### src/rtl/instruction_fetch_unit.sv
// Instruction fetch unit with a direct-mapped instruction cache of LINES x 4 words.
// Misses fill a whole line from instruction memory; redirects during a fill are deferred.
module instruction_fetch_unit #(
  parameter int unsigned LINES    = 16,
  parameter logic [31:0] RESET_PC = 32'h0000_0000
) (
  input  logic        clock,
  input  logic        reset_n,
  input  logic        stall,
  input  logic        redirect,
  input  logic [31:0] redirect_pc,
  output logic        mem_req,
  output logic [31:0] mem_addr,
  input  logic        mem_valid,
  input  logic [31:0] mem_rdata,
  output logic [31:0] instruction,
  output logic [31:0] next_pc,
  output logic        hit
);

  localparam int unsigned IdxW = $clog2(LINES);
  localparam int unsigned TagW = 28 - IdxW;

  typedef enum logic [1:0] {StLookup, StFill, StUpdate} state_e;

  state_e             state_q, state_d;
  logic [31:0]        pc_q, pc_d;
  logic [1:0]         beat_q, beat_d;
  logic [LINES-1:0]   valid_q, valid_d;
  logic               pend_q, pend_d;
  logic [31:0]        pend_pc_q, pend_pc_d;
  logic               data_we, tag_we;

  logic [TagW-1:0]    tag_mem  [LINES];
  logic [31:0]        data_mem [LINES][4];

  logic [IdxW-1:0]    idx;
  logic [TagW-1:0]    tag;
  logic [1:0]         offset;

  assign offset = pc_q[3:2];
  assign idx    = pc_q[4 +: IdxW];
  assign tag    = pc_q[31 -: TagW];

  assign hit         = (state_q == StLookup) && valid_q[idx] && (tag_mem[idx] == tag);
  assign instruction = hit ? data_mem[idx][offset] : 32'h0;
  assign next_pc     = pc_q + 32'd4;
  // PC is frozen for the whole fill, so the request address is stable by construction.
  assign mem_req     = (state_q == StFill);
  assign mem_addr    = {pc_q[31:4], 4'b0000};

  always_comb begin
    state_d   = state_q;
    pc_d      = pc_q;
    beat_d    = beat_q;
    valid_d   = valid_q;
    pend_d    = pend_q;
    pend_pc_d = pend_pc_q;
    data_we   = 1'b0;
    tag_we    = 1'b0;
    unique case (state_q)
      StLookup: begin
        if (redirect) begin
          pc_d = {redirect_pc[31:2], 2'b00};
        end else if (hit) begin
          if (!stall) pc_d = pc_q + 32'd4;
        end else begin
          // Line is being overwritten; keep it invalid until the tag lands.
          state_d      = StFill;
          beat_d       = 2'd0;
          valid_d[idx] = 1'b0;
        end
      end
      StFill: begin
        if (redirect) begin
          pend_d    = 1'b1;
          pend_pc_d = {redirect_pc[31:2], 2'b00};
        end
        if (mem_valid) begin
          data_we = 1'b1;
          beat_d  = beat_q + 2'd1;
          if (beat_q == 2'd3) state_d = StUpdate;
        end
      end
      StUpdate: begin
        tag_we       = 1'b1;
        valid_d[idx] = 1'b1;
        state_d      = StLookup;
        pend_d       = 1'b0;
        if (redirect) begin
          pc_d = {redirect_pc[31:2], 2'b00};
        end else if (pend_q) begin
          pc_d = pend_pc_q;
        end
      end
      default: state_d = StLookup;
    endcase
  end

  always_ff @(posedge clock or negedge reset_n) begin
    if (!reset_n) begin
      state_q   <= StLookup;
      pc_q      <= {RESET_PC[31:2], 2'b00};
      beat_q    <= 2'd0;
      valid_q   <= '0;
      pend_q    <= 1'b0;
      pend_pc_q <= 32'h0;
    end else begin
      state_q   <= state_d;
      pc_q      <= pc_d;
      beat_q    <= beat_d;
      valid_q   <= valid_d;
      pend_q    <= pend_d;
      pend_pc_q <= pend_pc_d;
    end
  end

  always_ff @(posedge clock) begin
    if (data_we) data_mem[idx][beat_q] <= mem_rdata;
    if (tag_we)  tag_mem[idx]          <= tag;
  end

endmodule

### config.mk
export PLATFORM = asap7
export DESIGN_NAME = instruction_fetch_unit
export DESIGN_NICKNAME = d
export VERILOG_FILES = /design/src/rtl/instruction_fetch_unit.sv
export SDC_FILE = /design/constraint.sdc
export NUM_CORES = 2
export LEC_CHECK = 0
export ABC_AREA = 1
export ABC_CLOCK_PERIOD_IN_PS = 889
export CAP_MARGIN = 5
export CELL_PAD_IN_SITES_DETAIL_PLACEMENT = 0
export CELL_PAD_IN_SITES_GLOBAL_PLACEMENT = 1
export CORE_MARGIN = 3
export CORE_UTILIZATION = 30
export CORNER = BC
export DETAILED_ROUTE_END_ITERATION = 10
export DONT_BUFFER_PORTS = 1
export GPL_TIMING_DRIVEN = 0
export PLACE_DENSITY_LB_ADDON = 0.1
export SETUP_SLACK_MARGIN = 2.0
export SLEW_MARGIN = 40
export SYNTH_ARGS = -nofsm -noshare
export SYNTH_HDL_FRONTEND = slang
export SYNTH_SLANG_ARGS = --single-unit
export TNS_END_PERCENT = 30
### constraint.sdc
# times in ps, capacitances in fF
create_clock -name clock -period 889 [get_ports clock]
set_input_delay 177.8 -clock clock [delete_from_list [all_inputs] [get_ports clock]]
set_output_delay 177.8 -clock clock [all_outputs]
set_load 1 [all_outputs]
==> flow_summary_export.csv <==
group,metric,value,unit
global_route,grt_overflow_total,0,
drt,first_pass_iters,5,
pwr,ir_worst_vdd,6467,uV
placement,port_buffers,0,
clock_network,clock-sinks,2513,
worst_hold_path,hp-start,"valid_q[5]$_DFFE_PN0P_",
drt,vias_per_cell,8.846,
synth,syn_area_per_cell,0.1226,um^2
floorplanning,rows,280,
drt,via_count,136600,
critical_path,r2r_setup_slack,441,ps
critical_path,path_max_fanout,10,
clock_network,cts.reportedPaths.clkPinSlew,13,ps
synth,yosysWarnings,1,
final_layout,diodes,0,
sta,post-route-period-util,0.9052,
job,maxCapViolCount,0,
clock_network,cts-buffers-inserted,151,
critical_path,reg2reg_from,"pc_q[3]$_DFFE_PN0P_",
clock_network,h-tree-depth,4,
floorplanning,die_w,81.92,um
critical_path,critPathKind,"reg -> out",
final_layout,design_area,0.001844,mm^2
synth,yosysTopAreaCell,"DFFHQNx1",
clock_network,cts_tree,"built",
pwr,powerDensity,10480,mW/mm^2
critical_path,path_delay_family,"buffers and inverters",
final_layout,drive_gt1_frac,0.1475,
critical_path,crit_cells,12,
drt,final_antenna_net_count,0,
floorplanning,die_h,81.92,um
synth,synth_most_common_cell,"NOR2x1",
status,status,"completed",
global_route,grt_pass1_wl,104.8,mm
drt,drt_drc_violations_left,0,
critical_path,r2r_cells,7,
drt,wl_per_cell,5.552,um
sta,max_freq,1243,MHz
placement,hpwl,63.02,mm
worst_hold_path,whs_path_depth,1,
critical_path,worstSetupEndpointType,"primary output",
global_route,grt_max_degree,82,
drt,wl,85.75,mm
floorplanning,dieArea,0.006710,mm^2
sta,worstMarginPinSlew,223.0,ps
floorplanning,core,0.005736,mm^2
critical_path,arrival,627,ps
sta,finalSetupViolations,0,
clock_network,clk_latency,110,ps
sta,report.final.slew_viol_count,0,
critical_path,path_cells,"BUFx6f > BUFx3 > BUFx3 > NAND2x2 > INVx1 > BUFx2 > BUFx2 > BUFx2 > AO221x1 > AOI22x1 > AO21x1 > AOI21x1",
critical_path,crit_top_cell,"BUFx2",
critical_path,worstPathRequired,711,ps
clock_network,clockRootBuffer,"BUFx16f",
final_layout,fillers,27780,
synth,yosysSeqAreaShare,0.4279,
final_layout,layout.nets,14410,
final_layout,synthToLayoutAreaGrowth,6.662,%
drt,drt-initial-drc-count,2503,
sta,relSlewSlack,0.3032,
sta,finalHoldViolCount,0,
synth,yosysUniqueCellTypes,37,
clock_network,cts_max_path_buffers,4,
pwr,p_leak,1148,nW
critical_path,crit-reg2reg-capture,"pc_q[3]$_DFFE_PN0P_",
synth,netlist.area_leader.share,0.4102,
critical_path,startpoint_type,"register",
synth,ys.flop_type,"DFFHQNx1",
global_route,track_usage,0.1454,
critical_path,critPathBufInv,7,
critical_path,cp_slowest_cell,"AO221x1",
sta,fin_crit,804.7,ps
clock_network,cts_hold_buffers,0,
worst_hold_path,hp-class,"reg -> reg",
global_route,grt_pass1_vias,104600,
placement,gp_congestion,0.6451,
synth,syn_area,0.001729,mm^2
clock_network,cts_setup_buffers,0,
floorplanning,start_util,0.3014,
synth,synth-async-reset-ratio,0.03223,
synth,synth_common_cells,"2690 x NOR2x1, 2432 x DFFHQNx1, 2354 x INVx1",
synth,synth-seq-cells,2513,
synth,synth_top_cells_by_area,"DFFHQNx1 41%, NOR2x1 14%, AO21x1 12%",
sta,rsz0062_at_grt,"false",
synth,synth_cells,14110,
sta,finClkSkew,10.63,ps
floorplanning,io_pins,167,
critical_path,cp_slowest_stage_delay,59,ps
worst_hold_path,hold_end,"valid_q[5]$_DFFE_PN0P_",
clock_network,ctsResizeCount,0,
placement,dpl_cell_area,0.001761,mm^2
sta,finalSetupTns,0,ps
## registers in the layout, summed over array words and instances (netlist names)
signal,count
pend_pc_q,30
beat_q,2
pc_q,30
pend_q,1
state_q,2
tag_mem,384
valid_q,16
data_mem,2048
## power breakdown
part           internal [W]  switching (W)  total (W)
combinational       0.00252        0.00532    0.00784
sequential          0.00667       0.000436    0.00710
clock               0.00264        0.00174    0.00437
## per-layer routing
metal  routed length (um)  track usage  vias up
M4                   7408      0.04825     1042
M2                  31640       0.3022    81980
M5                   3029      0.03227       72
M6                    182     0.001915       25
M1                      -            -    45500
M3                  43330       0.3170     8026
M7                    151     0.001673        -
## layout make-up
class                           count  area, um^2  area share
Tie cell                           87       3.805    0.002063
Clock buffer                      248       79.29     0.04299
Clock inverter                     23       3.193    0.001731
Sequential cell                  2513       739.9      0.4012
Multi-Input combinational cell   8058       795.4      0.4313
Buffer                           1171       90.10     0.04886
Timing Repair Buffer                1      0.3208   0.0001739
Inverter                         2362       103.5     0.05615
Tap cell                          983       28.66     0.01554
## cell usage in the layout, fill, tap and decap left out, types with 19 or more instances in the layout
cell / netlist / layout
AND2x2: 19 / 19
AO21x1: 2306 / 2306
AO221x1: 340 / 340
AO22x1: 751 / 751
AOI21x1: 206 / 206
AOI22x1: 58 / 58
BUFx12: 0 / 21
BUFx2: 1055 / 1087
BUFx24: 0 / 142
BUFx3: 58 / 58
BUFx4f: 23 / 53
BUFx6f: 23 / 23
DFFASRHQNx1: 81 / 81
DFFHQNx1: 2432 / 2432
INVx1: 2354 / 2354
NAND2x1: 582 / 582
NAND2x2: 24 / 24
NAND3x1: 56 / 56
NOR2x1: 2690 / 2690
OA21x2: 600 / 600
OAI21x1: 350 / 350
TIEHIx1: 1 / 81
XOR2x2: 31 / 31
## worst reg2reg max path, delay by kind of cell (launching register included)
| family | cells | stage delay [ps] |
|---|---|---|
| AND/OR/NAND/NOR | 4 | 179 |
| flip-flops | 1 | 71 |
| AO/OA/AOI/OAI | 1 | 34 |
| buffers and inverters | 2 | 152 |
## how the worst max path moves through the flow
stage | end | slack (ps) | start
after CTS | instruction[27] | 76 | pc_q[4]$_DFFE_PN0P_
after detailed placement | instruction[27] | 218 | pc_q[4]$_DFFE_PN0P_
after floorplan | instruction[10] | 434 | pc_q[6]$_DFFE_PN0P_
after global routing | instruction[27] | 72 | pc_q[4]$_DFFE_PN0P_
after global placement | instruction[27] | 217 | pc_q[4]$_DFFE_PN0P_
final | instruction[9] | 84 | pc_q[4]$_DFFE_PN0P_
## stage by stage
step | hold slack, ps | worst slack, ps | std cells | util | power, W
4_1_cts | 31.44 | 76.01 | 15450 | 0.3215 | 0.01921
3_3_place_gp | 38.68 | 216.8 | 15170 | 0.3071 | 0.01497
3_5_place_dp | 38.86 | 218.1 | 15170 | 0.3071 | 0.01497
5_1_grt | 40.09 | 72.47 | 15450 | 0.3215 | 0.01961
2_1_floorplan | 37.44 | 433.8 | 14190 | - | 0.01244
6_report | 38.92 | 84.28 | 15450 | 0.3215 | 0.01932
## cells by family (layout without fill, tap and decap cells)
logic type / after synthesis / in the layout / synth area share
other cells: 2 / 87 / 0.00005060
xor+xnor: 33 / 33 / 0.003078
flops: 2513 / 2513 / 0.4279
buf+inv: 3533 / 3805 / 0.1120
compound gates: 4615 / 4615 / 0.2806
simple gates: 3410 / 3410 / 0.1763
Note: power is estimated with default switching activity, not from simulation.
